`src/rtl/rv32i_axi_lite_master_if.sv`:
```
// AXI4-Lite master-side bus: AW, W, B, AR and R channels.
// The master modport belongs to the bridge and the slave modport to the memory or interconnect.
interface rv32i_axi_lite_master_if #(
  parameter int ADDR_W = 32,
  parameter int DATA_W = 32
);
  logic [ADDR_W-1:0]   awaddr;
  logic [2:0]          awprot;
  logic                awvalid;
  logic                awready;
  logic [DATA_W-1:0]   wdata;
  logic [DATA_W/8-1:0] wstrb;
  logic                wvalid;
  logic                wready;
  logic [1:0]          bresp;
  logic                bvalid;
  logic                bready;
  logic [ADDR_W-1:0]   araddr;
  logic [2:0]          arprot;
  logic                arvalid;
  logic                arready;
  logic [DATA_W-1:0]   rdata;
  logic [1:0]          rresp;
  logic                rvalid;
  logic                rready;

  modport master (
    output awaddr, awprot, awvalid, input awready,
    output wdata, wstrb, wvalid, input wready,
    input bresp, bvalid, output bready,
    output araddr, arprot, arvalid, input arready,
    input rdata, rresp, rvalid, output rready
  );

  modport slave (
    input awaddr, awprot, awvalid, output awready,
    input wdata, wstrb, wvalid, output wready,
    output bresp, bvalid, input bready,
    input araddr, arprot, arvalid, output arready,
    output rdata, rresp, rvalid, input rready
  );
endinterface

```
`src/rtl/rv32i_axi_lite_master.sv`:
```
// Bridges the core's level-sensitive mem_req interface to AXI4-Lite, with one transaction outstanding.
// Zero-wait latency is 3 cycles from acceptance to the mem_valid pulse, and each slave wait cycle adds one.
module rv32i_axi_lite_master #(
  parameter int ADDR_W = 32,
  parameter int DATA_W = 32
) (
  input  logic                    clk,
  input  logic                    rst,
  input  logic                    mem_req,
  input  logic                    mem_we,
  input  logic                    mem_instr,
  input  logic [ADDR_W-1:0]       mem_addr,
  input  logic [DATA_W-1:0]       mem_wdata,
  input  logic [DATA_W/8-1:0]     mem_wstrb,
  output logic                    mem_ready,
  output logic                    mem_valid,
  output logic [DATA_W-1:0]       mem_rdata,
  output logic                    mem_err,
  rv32i_axi_lite_master_if.master m
);
  typedef enum logic [2:0] {IDLE, RD_ADDR, RD_DATA, WR_REQ, WR_RESP, DONE} state_t;

  localparam logic [ADDR_W-1:0] ALIGN_MASK = ~ADDR_W'(3);

  state_t              state;
  state_t              state_n;
  logic [ADDR_W-1:0]   addr_q;
  logic [DATA_W-1:0]   wdata_q;
  logic [DATA_W/8-1:0] wstrb_q;
  logic                instr_q;
  logic                aw_done;
  logic                w_done;
  logic                aw_hs;
  logic                w_hs;

  // Bus outputs come straight from captured registers, so nothing on the AXI side depends on mem_req combinationally.
  assign m.araddr = addr_q & ALIGN_MASK;
  assign m.awaddr = addr_q & ALIGN_MASK;
  assign m.arprot = {instr_q, 2'b00};
  assign m.awprot = 3'b000;
  assign m.wdata  = wdata_q;
  assign m.wstrb  = wstrb_q;

  assign aw_hs = m.awvalid && m.awready;
  assign w_hs  = m.wvalid && m.wready;

  always_ff @(posedge clk or posedge rst) begin
    if (rst) begin
      state <= IDLE;
    end else begin
      state <= state_n;
    end
  end

  always_comb begin
    state_n   = state;
    mem_ready = 1'b0;
    mem_valid = 1'b0;
    m.arvalid = 1'b0;
    m.rready  = 1'b0;
    m.awvalid = 1'b0;
    m.wvalid  = 1'b0;
    m.bready  = 1'b0;
    case (state)
      IDLE: begin
        mem_ready = 1'b1;
        if (mem_req) begin
          state_n = mem_we ? WR_REQ : RD_ADDR;
        end
      end
      RD_ADDR: begin
        m.arvalid = 1'b1;
        if (m.arready) begin
          state_n = RD_DATA;
        end
      end
      RD_DATA: begin
        m.rready = 1'b1;
        if (m.rvalid) begin
          state_n = DONE;
        end
      end
      WR_REQ: begin
        // AW and W complete independently, in either order or in the same cycle.
        m.awvalid = !aw_done;
        m.wvalid  = !w_done;
        if ((aw_done || aw_hs) && (w_done || w_hs)) begin
          state_n = WR_RESP;
        end
      end
      WR_RESP: begin
        m.bready = 1'b1;
        if (m.bvalid) begin
          state_n = DONE;
        end
      end
      DONE: begin
        mem_valid = 1'b1;
        state_n   = IDLE;
      end
      default: begin
        state_n = IDLE;
      end
    endcase
  end

  always_ff @(posedge clk or posedge rst) begin
    if (rst) begin
      addr_q    <= '0;
      wdata_q   <= '0;
      wstrb_q   <= '0;
      instr_q   <= 1'b0;
      aw_done   <= 1'b0;
      w_done    <= 1'b0;
      mem_rdata <= '0;
      mem_err   <= 1'b0;
    end else begin
      if (state == IDLE) begin
        aw_done <= 1'b0;
        w_done  <= 1'b0;
        if (mem_req) begin
          addr_q  <= mem_addr;
          wdata_q <= mem_wdata;
          wstrb_q <= mem_wstrb;
          instr_q <= mem_instr;
        end
      end
      if (state == WR_REQ) begin
        if (aw_hs) aw_done <= 1'b1;
        if (w_hs)  w_done  <= 1'b1;
      end
      // SLVERR (2'b10) and DECERR (2'b11) both flag an error.
      if (state == RD_DATA && m.rvalid) begin
        mem_rdata <= m.rdata;
        mem_err   <= (m.rresp >= 2'b10);
      end
      if (state == WR_RESP && m.bvalid) begin
        mem_err <= (m.bresp >= 2'b10);
      end
    end
  end
endmodule

```
`src/flat_wrapper.sv`:
```
// flat-port wrapper written by rule: the top's interface ports become plain ports
module rv32i_axi_lite_master_flat 
#(
  parameter int ADDR_W = 32,
  parameter int DATA_W = 32
)
  (clk, rst, mem_req, mem_we, mem_instr, mem_addr, mem_wdata, mem_wstrb, mem_ready, mem_valid, mem_rdata, mem_err, m_awaddr, m_awprot, m_awvalid, m_awready, m_wdata, m_wstrb, m_wvalid, m_wready, m_bresp, m_bvalid, m_bready, m_araddr, m_arprot, m_arvalid, m_arready, m_rdata, m_rresp, m_rvalid, m_rready);
  rv32i_axi_lite_master_if #(.ADDR_W(ADDR_W), .DATA_W(DATA_W)) m_i ();
  input  logic clk;
  input  logic rst;
  input  logic mem_req;
  input  logic mem_we;
  input  logic mem_instr;
  input  logic [ADDR_W-1:0] mem_addr;
  input  logic [DATA_W-1:0] mem_wdata;
  input  logic [DATA_W/8-1:0] mem_wstrb;
  output logic mem_ready;
  output logic mem_valid;
  output logic [DATA_W-1:0] mem_rdata;
  output logic mem_err;
  output wire logic [$bits(m_i.awaddr)-1:0] m_awaddr;
  output wire logic [$bits(m_i.awprot)-1:0] m_awprot;
  output wire logic [$bits(m_i.awvalid)-1:0] m_awvalid;
  input wire logic [$bits(m_i.awready)-1:0] m_awready;
  output wire logic [$bits(m_i.wdata)-1:0] m_wdata;
  output wire logic [$bits(m_i.wstrb)-1:0] m_wstrb;
  output wire logic [$bits(m_i.wvalid)-1:0] m_wvalid;
  input wire logic [$bits(m_i.wready)-1:0] m_wready;
  input wire logic [$bits(m_i.bresp)-1:0] m_bresp;
  input wire logic [$bits(m_i.bvalid)-1:0] m_bvalid;
  output wire logic [$bits(m_i.bready)-1:0] m_bready;
  output wire logic [$bits(m_i.araddr)-1:0] m_araddr;
  output wire logic [$bits(m_i.arprot)-1:0] m_arprot;
  output wire logic [$bits(m_i.arvalid)-1:0] m_arvalid;
  input wire logic [$bits(m_i.arready)-1:0] m_arready;
  input wire logic [$bits(m_i.rdata)-1:0] m_rdata;
  input wire logic [$bits(m_i.rresp)-1:0] m_rresp;
  input wire logic [$bits(m_i.rvalid)-1:0] m_rvalid;
  output wire logic [$bits(m_i.rready)-1:0] m_rready;
  assign m_awaddr = m_i.awaddr;
  assign m_awprot = m_i.awprot;
  assign m_awvalid = m_i.awvalid;
  assign m_i.awready = m_awready;
  assign m_wdata = m_i.wdata;
  assign m_wstrb = m_i.wstrb;
  assign m_wvalid = m_i.wvalid;
  assign m_i.wready = m_wready;
  assign m_i.bresp = m_bresp;
  assign m_i.bvalid = m_bvalid;
  assign m_bready = m_i.bready;
  assign m_araddr = m_i.araddr;
  assign m_arprot = m_i.arprot;
  assign m_arvalid = m_i.arvalid;
  assign m_i.arready = m_arready;
  assign m_i.rdata = m_rdata;
  assign m_i.rresp = m_rresp;
  assign m_i.rvalid = m_rvalid;
  assign m_rready = m_i.rready;
  rv32i_axi_lite_master #(.ADDR_W(ADDR_W), .DATA_W(DATA_W)) u_core (.clk(clk), .rst(rst), .mem_req(mem_req), .mem_we(mem_we), .mem_instr(mem_instr), .mem_addr(mem_addr), .mem_wdata(mem_wdata), .mem_wstrb(mem_wstrb), .mem_ready(mem_ready), .mem_valid(mem_valid), .mem_rdata(mem_rdata), .mem_err(mem_err), .m(m_i));
endmodule
```
`config.mk`:
```
export PLATFORM = asap7
export DESIGN_NAME = rv32i_axi_lite_master_flat
export DESIGN_NICKNAME = d
export VERILOG_FILES = /design/src/rtl/rv32i_axi_lite_master_if.sv /design/src/rtl/rv32i_axi_lite_master.sv /design/src/flat_wrapper.sv
export SDC_FILE = /design/constraint.sdc
export NUM_CORES = 1
export LEC_CHECK = 0
export CORE_MARGIN = 1
export CORE_UTILIZATION = 61
export CORNER = BC
export CTS_CLUSTER_DIAMETER = 30
export DETAILED_ROUTE_END_ITERATION = 6
export DONT_BUFFER_PORTS = 1
export GPL_TIMING_DRIVEN = 0
export PLACE_DENSITY_LB_ADDON = 0.25
export SLEW_MARGIN = 20
export SYNTH_ARGS = -nofsm -noshare
export SYNTH_HDL_FRONTEND = slang
export SYNTH_SLANG_ARGS = --single-unit
```
`constraint.sdc`:
```
# times in ps, capacitances in fF
create_clock -name clk -period 230 [get_ports clk]
set_input_delay 11.5 -clock clk [delete_from_list [all_inputs] [get_ports clk]]
set_output_delay 11.5 -clock clk [all_outputs]
set_load 1 [all_outputs]
```
# --- Word level (Yosys, flattened, before mapping) ---
# Index checks and enable logic that the tools add are counted.
word_totals:
  out_inout_bits: 146
  input_bits: 114
  reg_bits: 107
  elab_cells: 56
op_classes:
  n_eq_ne: 10
  n_lt_le_gt_ge: 2
  n_reduce_logical: 13
  mux: 22
op_table:
  columns: ["operator", "n"]
  rows:
  - ["$mux 1", 15]
  - ["$mux 3", 5]
  - ["$pmux 3 s5", 1]
  - ["$ne 2x2->1 const B", 4]
  - ["$eq 3x2->1 const B", 2]
  - ["$eq 3x3->1 const B", 2]
  - ["$logic_and 1x1->1", 5]
  - ["$reduce_and 5->1", 1]
  - ["$ge 2x2->1 const B", 2]
  - ["$eq 3x1->1 const B", 1]
  - ["$logic_not 3->1", 1]
  - ["$logic_not 1->1", 2]
  - ["$logic_or 1x1->1", 2]
  - ["$mux 2", 1]
  - ["$ne 2x1->1 const B", 1]
  - ["$reduce_and 2->1", 1]
  - ["$reduce_bool 2->1", 1]

# --- Longest topological paths before layout ---
# Gate-level depths: netlist (run 1).
logic_depth:
  ltp_word: 7
  depth_mapped: 7

# --- Least setup slack after synthesis (run 1) ---
# No wires, ideal clock.
synth_timing:
  kind: "register to register"
  startpoint: "reg u_core.state[1]"
  endpoint: "reg u_core.state[1]"
  arrival_time_ps: 155.4
  slack_ps: 59.6
  setup_ps: 15.0
  path_stages_with_launch: 7
  required_ps: 215.0
  cell_sequence: "DFFASRHQNx1 > BUFx6f > AND2x4 > OA211x2 > OR3x2 > OR3x1 > OAI21x1"
synth_between:
  elab_chain_cells: 7
synth_rtl:
  columns: ["element", "line_no", "source"]
  rows:
  - ["start, declared", "rv32i_axi_lite_master.sv:25", "state_t state;"]
  - ["start signal, assigned", "rv32i_axi_lite_master.sv:51", "state <= state_n;"]
  - ["$eq 3x2->1", "rv32i_axi_lite_master.sv:64", "case (state)"]
  - ["$mux 1", "rv32i_axi_lite_master.sv:64", null]
  - ["$logic_and 1x1->1, on equally long branches", "rv32i_axi_lite_master.sv:44, rv32i_axi_lite_master.sv:45", null]
  - ["$logic_or 1x1->1", "rv32i_axi_lite_master.sv:87", "if ((aw_done || aw_hs) && (w_done || w_hs)) begin"]
  - ["$logic_and 1x1->1", "rv32i_axi_lite_master.sv:87", null]
  - ["$ne 2x1->1 (no source line)", null, null]
  - ["$reduce_and 5->1 (no source line)", null, null]
# Several ways; a longest one is shown, not always the timed one.
# A chain may end at the register's enable or synchronous reset.

# --- Worst setup path in the final report (run 1) ---
layout_timing:
  startpoint: "reg u_core.state[1]"
  endpoint: "reg u_core.mem_err"
layout_between:
  elab_chain_cells: 3
layout_rtl:
  columns: ["element", "line_no", "source"]
  rows:
  - ["$eq 3x3->1 or $eq 3x2->1 (tied branches)", "rv32i_axi_lite_master.sv:137, rv32i_axi_lite_master.sv:133", null]
  - ["$logic_and 1x1->1, on equally long branches", "rv32i_axi_lite_master.sv:137, rv32i_axi_lite_master.sv:133", null]
  - ["$mux 1 or $reduce_bool 2->1 (tied branches)", null, null]
  - ["end signal, assigned", "rv32i_axi_lite_master.sv:135", "mem_err <= (m.rresp >= 2'b10);"]
  - ["end signal, assigned", "rv32i_axi_lite_master.sv:138", "mem_err <= (m.bresp >= 2'b10);"]
  - ["end, declared", "rv32i_axi_lite_master.sv:18", "output logic mem_err,"]
# Several ways; a longest one is shown, not always the timed one.

==> out/results.ini, run 1 <==
[synth]
yosysWarningCount = 1
yosys-top-cells-count = INVx1, DFFASRHQNx1, AO21x1
synthArstFlopShare_pct = 100
synth.largest_area_cell = DFFASRHQNx1
synth.top_cell.area_share_pct = 54.3
yosys.cell_types.count = 27
synth-seq-cells = 105
synth_xor_area_share_pct = 0
syn-mean-instance-area_um2 = 0.139
synthCells = 526
synth_comb_area_leader = compound AO/OA/AOI/OAI gates
synth_compound_area_share_pct = 27.3
synthAdderAreaFrac_pct = 0
syn-cell-area_um2 = 73.4
yosysMostFrequentCell = INVx1
ys_seq_area_share_pct = 54.3
synth_simple_gate_area_share_pct = 3.38
synthFlopType = DFFASRHQNx1
synth.area.top_cells = DFFASRHQNx1, OA21x2, AO21x1

[final_layout]
drive_above_1_share_pct = 54.4
utilization_pct = 90.8
area_growth_pct = 45.8
layout.nets = 1092
antenna_cells = 0
postLayoutCellArea_um2 = 107

[power]
p_sw_w = 0.00144
ir_drop_mv = 23.0
p_clk_share_pct = 10.0
seqPwrFrac_pct = 32.6
powerDensity_nw_per_um2 = 39100
power_frac_comb_pct = 57.4
internal-power_w = 0.00274
leakage_nw = 50.9
swShare_pct = 34.4
total_power_w = 0.00418

[drt]
drt-vias-per-instance = 6.60
postRouteAntennaNets = 0
wire_per_inst_um = 2.21
first_pass_iters = 4
vias = 7017
drt-total-wl_mm = 2.35
drc = 0
drt-initial-drc-count = 107

[worst_setup_path]
cp_cell_sequence = BUFx6f, INVx2, AND3x1, BUFx3, AND3x1, AO221x1, BUFx2, AND2x2, BUFx2
r2r-start = u_core.state[1]
startpoint_type = flop
slowest_delay_ps = 45
arrival_ps = 236
crit_path_start = u_core.state[1]
r2r_end = u_core.mem_err
reg2reg_slack_ps = 30
crit_path_max_fanout = 8
endpoint_kind = flop
worst-endpoint-required_ps = 266
rr_worst_depth = 9
endpoint = u_core.mem_err
critPathKind = reg2reg
cpMaxStageDelayCell = DFFASRHQNx1

[timing]
slew_headroom_pct = 65.2
tightest_slew_ps = 111
setup_slack_ps = 30.3
min_period_ps = 200
finalHoldViolCount = 44
setup_viol = 0
skew_ps = 2.56
period_share_pct = 86.8
whs_ps = -13.8
fmax_mhz = 5010
slew_violations = 0
rsz0062_at_grt = no

[job]
cap_violations = 0

[worst_hold_path]
hold_path.class = in2reg

[die]
die_w_um = 13.0
dieArea_um2 = 168
rows = 40
start_util_pct = 62.3
die_h_um = 13.0
io_pins = 260
core_region_area_um2 = 118

[outcome]
outcome = complete, but fails checks
failed_checks = hold timing

[placement]
port_buffers = 0
hpwl_mm = 1.24
place_area_um2 = 81.3
gp_congestion = 0.580
dp_slack_ps = 54.1

[global_route]
grt.total_usage_pct = 12.9
grt_max_degree = 43
grt_remaining_overflow = 0
grt_pass1_vias = 5641
grt_pass1_wl_mm = 2.78

[clock_tree]
cts_sinks = 105
cts_buffer_depth = 2
numCtsBuffers = 9
h-tree-depth = 3
root_buffer = BUFx4
clkSlewWorstSetupHoldPaths_ps = 23
tritoncts = built
post_cts_resized = 0
insertion_delay_ps = 48

==> worst max-delay path, delay by kind of cell (launching register included) <==
family,cells,cell delay [ps]
and+or+nand+nor,3,51
DFF,1,45
buffers and inverters,5,73
AOI/OAI and AO/OA,1,14
==> logic make-up (layout without fill, tap and decap cells) <==
group           after synthesis  in the layout
compound gates              209            209
buf+inv                     185            530
flops                       105            105
other cells                   2            114
simple gates                 25             25
==> power groups by stage <==
stage	combinational, W	clock, W	sequential [W]
2_1_floorplan	0.00160	0	0.00136
3_3_place_gp	0.00174	0	0.00137
3_5_place_dp	0.00177	0	0.00137
4_1_cts	0.00211	0.000410	0.00135
5_1_grt	0.00247	0.000431	0.00138
6_report	0.00240	0.000417	0.00136
==> cell usage in the layout, fill, tap and decap left out, drive strengths merged <==
master and n:
NAND2 6, TIELO 9, AND3 5, AO21 101, NOR2 2, AO22 1, DFFASRHQN 105, AND4 2
AND2 7, BUF 418, OR3 2, OA211 1, INV 112, AO221 1, OAI21 2, TIEHI 105
AOI21 3, OR4 1, OA21 100
==> state kept, by name, indices dropped and copies added (netlist names) <==
| signal | count |
|---|---|
| u_core.m.wdata | 32 |
| u_core.state | 3 |
| u_core.aw_done | 1 |
| u_core.instr_q | 1 |
| u_core.w_done | 1 |
| u_core.mem_err | 1 |
| u_core.m.wstrb | 4 |
| u_core.mem_rdata | 32 |
| u_core.addr_q | 30 |
==> per-stage QoR <==
stage	setup TNS (ps)	instances	hold WS [ps]
2_1_floorplan	0	638	15.6
3_3_place_gp	-1378	718	16.0
3_5_place_dp	0	720	16.6
4_1_cts	0	885	-37.6
5_1_grt	0	1063	-15.4
6_report	0	1063	-13.8
==> how the worst min path moves through the flow <==
stage	slack [ps]	cells after the start	end	start
final	-14	3	u_core.addr_q[23]	mem_addr[23]
after global routing	-15	3	u_core.addr_q[23]	mem_addr[23]
after CTS	-38	1	u_core.addr_q[27]	mem_addr[27]
after detailed placement	17	1	u_core.mem_rdata[6]	m_rdata[6]
after global placement	16	2	u_core.w_done	m_wready
after floorplan	16	2	u_core.aw_done	m_awready
==> per-layer routing <==
| layer | wire length [um] | part of all wire [%] | global-route usage, % | vias up |
|---|---|---|---|---|
| M2 | 579 | 25 | 24.3 | 3535 |
| M6 | 0 | 0 | 0 | 0 |
| M5 | 177 | 7.5 | 5.46 | 0 |
| M3 | 1200 | 51 | 27.3 | 874 |
| M1 | - | - | - | 2410 |
| M7 | 0 | 0 | 0 | - |
| M4 | 390 | 17 | 6.68 | 198 |
==> repair_timing <==
| action | in CTS | in global routing |
|---|---|---|
| hold buffers | 149 | 178 |
| setup buffers | 0 | 0 |
| endpoints found under the hold margin | 141 | 138 |
==> layout make-up <==
| type | count | area, um2 |
|---|---|---|
| clock inverters | 3 | 0.248 |
| fillers | 338 | 10.8 |
| tie cells | 114 | 4.99 |
| flip-flops and latches | 105 | 39.8 |
| repair buffers | 329 | 24.5 |
| plain buffers | 76 | 6.18 |
| clock buffers | 13 | 1.63 |
| well taps | 80 | 2.33 |
| inverters | 109 | 4.81 |
| multi-input cells | 234 | 22.5 |
(Power assumes the default switching activity.)
==> inputs of run 2 (changes only) <==
- PLACE_DENSITY: default -> 0.89
- PLACE_DENSITY_LB_ADDON: 0.25 -> default
==> out/results.ini, run 2 (same netlist as run 1, synthesis figures left out) <==
[final_layout]
postLayoutCellArea_um2 = 107  ; about the same
layout.nets = 1092  ; unchanged
antenna_cells = 0  ; unchanged
final_common_cell = BUFx2
drive_above_1_share_pct = 54.4  ; unchanged
fillCellCount = 322  ; -4.7%
area_growth_pct = 45.9  ; about the same
final_cell_mix = BUFx2, INVx1, DFFASRHQNx1, TIEHIx1, AO21x1

[drt]
wire_per_inst_um = 2.37  ; +7.4%
first_pass_iters = 4  ; unchanged
vias = 7122  ; +1.5%
drc = 0  ; unchanged
postRouteAntennaNets = 0  ; unchanged
drt-vias-per-instance = 6.70  ; +1.5%
drt-initial-drc-count = 153  ; +43%
drt-total-wl_mm = 2.52  ; +7.4%

[clock_tree]
tritoncts = built
numCtsBuffers = 9  ; unchanged
insertion_delay_ps = 50  ; about the same
cts_sinks = 105  ; unchanged
post_cts_resized = 0  ; unchanged
root_buffer = BUFx4
h-tree-depth = 3  ; unchanged
cts_buffer_depth = 2  ; unchanged
clkSlewWorstSetupHoldPaths_ps = 23  ; about the same

[worst_setup_path]
arrival_ps = 240  ; +4 ps
critPathKind = reg2reg
startpoint_type = flop
worst-endpoint-required_ps = 267  ; about the same
endpoint_kind = flop
crit_path_max_fanout = 10  ; +2

[timing]
rsz0062_at_grt = no
setup_slack_ps = 26.9  ; -3.36 ps
setup_viol = 0  ; unchanged
whs_ps = -14.1  ; -0.265 ps
min_period_ps = 203  ; +3.36 ps
fmax_mhz = 4920  ; -1.7%
tightest_slew_ps = 66.1  ; -45.2 ps
finalHoldViolCount = 45  ; +2.3%
slew_headroom_pct = 79.3  ; +14 points
period_share_pct = 88.3  ; +1.5 points
slew_violations = 0  ; unchanged
skew_ps = 4.15  ; +1.59 ps

[placement]
port_buffers = 0  ; unchanged
hpwl_mm = 1.25  ; +0.84%
gp_congestion = 0.608  ; +4.9%
place_area_um2 = 81.3  ; unchanged
dp_slack_ps = 54.2  ; +0.113 ps

[worst_hold_path]
hold_path.class = in2reg

[die]
rows = 40  ; unchanged
die_h_um = 13.0  ; unchanged
core_region_area_um2 = 118  ; unchanged
die_w_um = 13.0  ; unchanged
dieArea_um2 = 168  ; unchanged
io_pins = 260  ; unchanged
start_util_pct = 62.3  ; unchanged

[power]
swShare_pct = 34.9  ; +0.52 points
leakage_nw = 50.9  ; about the same
powerDensity_nw_per_um2 = 39500  ; +0.95%
p_sw_w = 0.00147  ; +2.5%
p_clk_share_pct = 10.0  ; about the same
internal-power_w = 0.00275  ; +0.18%
power_frac_comb_pct = 57.6  ; +0.2 points
seqPwrFrac_pct = 32.4  ; -0.2 points
ir_drop_mv = 24.6  ; +6.8%

[outcome]
failed_checks = hold timing
outcome = complete, but fails checks

[job]
cap_violations = 0  ; unchanged

[global_route]
grt_max_degree = 50  ; +16%
grt_pass1_vias = 5726  ; +1.5%
grt.total_usage_pct = 13.2  ; +0.27 points
grt_pass1_wl_mm = 2.83  ; +2.0%
grt_remaining_overflow = 0  ; unchanged

run 2: final timing paths:
check	from	to	slack [ps]	cells past startpoint
max	u_core.state[1]	u_core.mem_rdata[23]	27	8
min	mem_addr[11]	u_core.addr_q[11]	-14	3
max reg2reg	u_core.state[1]	u_core.mem_rdata[23]	27	8
min reg2reg	u_core.state[1]	u_core.state[1]	52	2
max in group asynchronous	rst	u_core.mem_rdata[23]	159	6
min in group asynchronous	rst	u_core.addr_q[15]	8	5
run 2: repair_timing:
item                      4_1_cts  5_1_grt
hold endpoints to repair      210      104
hold buffers                  149      178
setup buffers                   0        0
run 2: worst max-delay path, stage by stage (launching register included):
cell and delay [ps]:
DFFASRHQNx1 45, BUFx6f 19, INVx2 10, AND3x1 22, BUFx3 21, BUFx3 22, AO21x1 18, OA21x2 17
BUFx2 13
run 2: power by group through the flow:
stage	clock [W]	combinational, W	sequential (W)
2_1_floorplan	0	0.00160	0.00136
3_3_place_gp	0	0.00174	0.00137
3_5_place_dp	0	0.00177	0.00137
4_1_cts	0.000415	0.00211	0.00134
5_1_grt	0.000437	0.00250	0.00138
6_report	0.000423	0.00243	0.00137
run 2: through the flow:
stage | utilization, % | total power, W | setup TNS [ps] | cells
floorplan | - | 0.00297 | 0 | 638
global placement | 68.4 | 0.00311 | -1145 | 718
detailed placement | 69.0 | 0.00314 | 0 | 720
CTS | 79.8 | 0.00387 | 0 | 885
global route | 90.8 | 0.00432 | 0 | 1063
finish | 90.8 | 0.00422 | 0 | 1063
run 2: routing by layer:
layer	routed length [um]	GRT usage [%]	part of all wire [%]
M7	0	0	0
M6	0	0	0
M3	1310	28.1	52
M2	595	24.7	24
M4	408	5.91	16
M5	213	6.33	8.4
run 2: cell type report:
cell class | instances | area [um2] | share of cell area (%)
flip-flops and latches | 105 | 39.8 | 37.2
repair buffers | 329 | 24.5 | 22.9
multi-input cells | 234 | 22.5 | 21.0
plain buffers | 76 | 6.18 | 5.78
tie cells | 114 | 4.99 | 4.66
inverters | 109 | 4.81 | 4.50
well taps | 80 | 2.33 | 2.18
clock buffers | 14 | 1.71 | 1.59
clock inverters | 2 | 0.204 | 0.191
==> inputs of run 3 (changes only) <==
- BUFFER_PORTS_ARGS: default -> -buffer_cell BUFx2_ASAP7_75t_R
- CORE_UTILIZATION: 61 -> 49
- DONT_BUFFER_PORTS: 1 -> default
- PLACE_DENSITY: 0.89 -> 0.92
==> out/results.ini, run 3 (same netlist as run 1, synthesis figures left out) <==
[timing]
rsz0062_at_grt = no
finalSetupTns_ps = 0  ; unchanged
fmax_mhz = 4800  ; -2.5%
whs_ps = 1.62  ; +15.7 ps
slew_violations = 0  ; unchanged
finalHoldViolCount = 0  ; -100%
tightest_slew_ps = 69.9  ; +3.82 ps
slew_headroom_pct = 78.1  ; -1.2 points
setup_viol = 0  ; unchanged
skew_ps = 3.41  ; -0.733 ps
min_period_ps = 208  ; +5.28 ps
period_share_pct = 90.6  ; +2.3 points

[worst_setup_path]
startpoint_type = flop
crit_path_max_fanout = 10  ; unchanged
r2r_end = u_core.mem_err
reg2reg_slack_ps = 35  ; +8 ps
critPathKind = reg2out
worst-endpoint-required_ps = 219  ; -48 ps
r2r-start = u_core.state[1]
endpoint_kind = primary output
arrival_ps = 197  ; -43 ps
rr_worst_depth = 9  ; +1

[drt]
postRouteAntennaNets = 0  ; unchanged
first_pass_iters = 4  ; unchanged
wire_per_inst_um = 1.95  ; -18%
drt-initial-drc-count = 153  ; unchanged
drt-total-wl_mm = 2.53  ; +0.36%
vias = 7868  ; +10%
drc = 0  ; unchanged
drt-vias-per-instance = 6.06  ; -9.5%

[clock_tree]
tritoncts = built
cts_buffer_depth = 2  ; unchanged
clkSlewWorstSetupHoldPaths_ps = 22  ; about the same
numCtsBuffers = 9  ; unchanged
root_buffer = BUFx4
insertion_delay_ps = 48  ; about the same
cts_sinks = 105  ; unchanged
h-tree-depth = 3  ; unchanged
post_cts_resized = 0  ; unchanged

[final_layout]
seqCellArea_um2 = 39.8  ; unchanged
final_cell_mix = BUFx2, INVx1, DFFASRHQNx1, TIEHIx1, AO21x1
fillCellCount = 497  ; +54%
postLayoutCellArea_um2 = 123  ; +15%
area_growth_pct = 68.2
drive_above_1_share_pct = 62.9  ; +8.5 points
final_common_cell = BUFx2
layout.nets = 1319  ; +21%
multi_input_area_um2 = 22.5  ; unchanged
antenna_cells = 0  ; unchanged

[worst_hold_path]
min_to = u_core.w_done
hold_path.class = in2reg
hold_depth = 5  ; +2
hp-start = m_wready

[global_route]
grt_pass1_wl_mm = 3.38  ; +19%
grt_max_degree = 51  ; +2.0%
grt.total_usage_pct = 13.3  ; +0.082 points
grt_remaining_overflow = 0  ; unchanged
grt_pass1_vias = 7016  ; +23%

[die]
start_util_pct = 49.5  ; -13 points
die_h_um = 14.2  ; +9.8%
dieArea_um2 = 203  ; +21%
core_region_area_um2 = 148  ; +26%
rows = 45  ; +13%
io_pins = 260  ; unchanged
die_w_um = 14.2  ; +9.8%

[job]
cap_violations = 0  ; unchanged

[placement]
port_buffers = 245  ; +245
place_area_um2 = 99.4  ; +22%
gp_congestion = 0.578  ; -4.9%
hpwl_mm = 1.37  ; +9.5%

[power]
powerDensity_nw_per_um2 = 37300  ; -5.6%
leakage_nw = 61.1  ; +20%
ir_drop_mv = 8.75  ; -64%

[outcome]
outcome = finished, final reports clean

-- run 3: cell count changes in the layout (fill, tap and decap cells not counted) --
| cell | before | now |
|---|---|---|
| BUFx12 | 2 | 0 |
| BUFx2 | 389 | 616 |
| INVx3 | 1 | 2 |
| INVx5 | 2 | 1 |
-- run 3: metal layers --
layer	GRT usage (%)	wire length [um]
M2	25.7	672
M6	0	0
M3	28.1	1310
M5	7.18	202
M7	0	0
M4	4.13	346
-- run 3: cell type report --
class / count / area share [%]
Buffer: 76 / 5.01
Clock buffer: 12 / 1.00
Clock inverter: 2 / 0.142
Inverter: 109 / 3.90
Multi-Input combinational cell: 234 / 18.2
Sequential cell: 105 / 32.3
Tap cell: 90 / 2.13
Tie cell: 114 / 4.04
Timing Repair Buffer: 556 / 33.3
-- run 3: repair_timing --
item / in CTS / in global routing
setup buffers: 0 / 0
hold buffers: 201 / 108
hold endpoints to repair: 135 / 38
-- run 3: worst max path at each step --
stage | cells after the start | start | to | slack, ps
floorplan | 1 | rst | u_core.addr_q[10] | 25
global placement | 2 | rst | u_core.m.wdata[23] | -38
detailed placement | 7 | u_core.state[1] | u_core.mem_rdata[27] | 55
CTS | 6 | u_core.state[1] | m_rready | 22
global route | 6 | u_core.state[1] | m_rready | 16
finish | 6 | u_core.state[1] | m_rready | 22
-- run 3: worst max-delay path, stage by stage, from the launching register on --
cell	delay, ps
DFFASRHQNx1	44
BUFx6f	18
INVx2	10
AND3x1	19
BUFx3	20
BUFx4f	20
BUFx2	16
-- run 3: report_power, final --
group | internal, W | switching (W) | total [W]
Clock | 0.000131 | 0.000223 | 0.000354
Sequential | 0.00124 | 0.000119 | 0.00135
Combinational | 0.00169 | 0.00120 | 0.00289
-- run 3: through the flow --
| stage | worst slack, ps | utilization [%] | std cells | total power [W] |
|---|---|---|---|---|
| CTS | 22.4 | 77.9 | 1190 | 0.00430 |
| global route | 16.4 | 83.2 | 1298 | 0.00472 |
| finish | 21.7 | 83.2 | 1298 | 0.00460 |
| global placement | -37.6 | 66.6 | 973 | 0.00363 |
| detailed placement | 55.2 | 67.0 | 975 | 0.00365 |
| floorplan | 25.2 | - | 638 | 0.00297 |
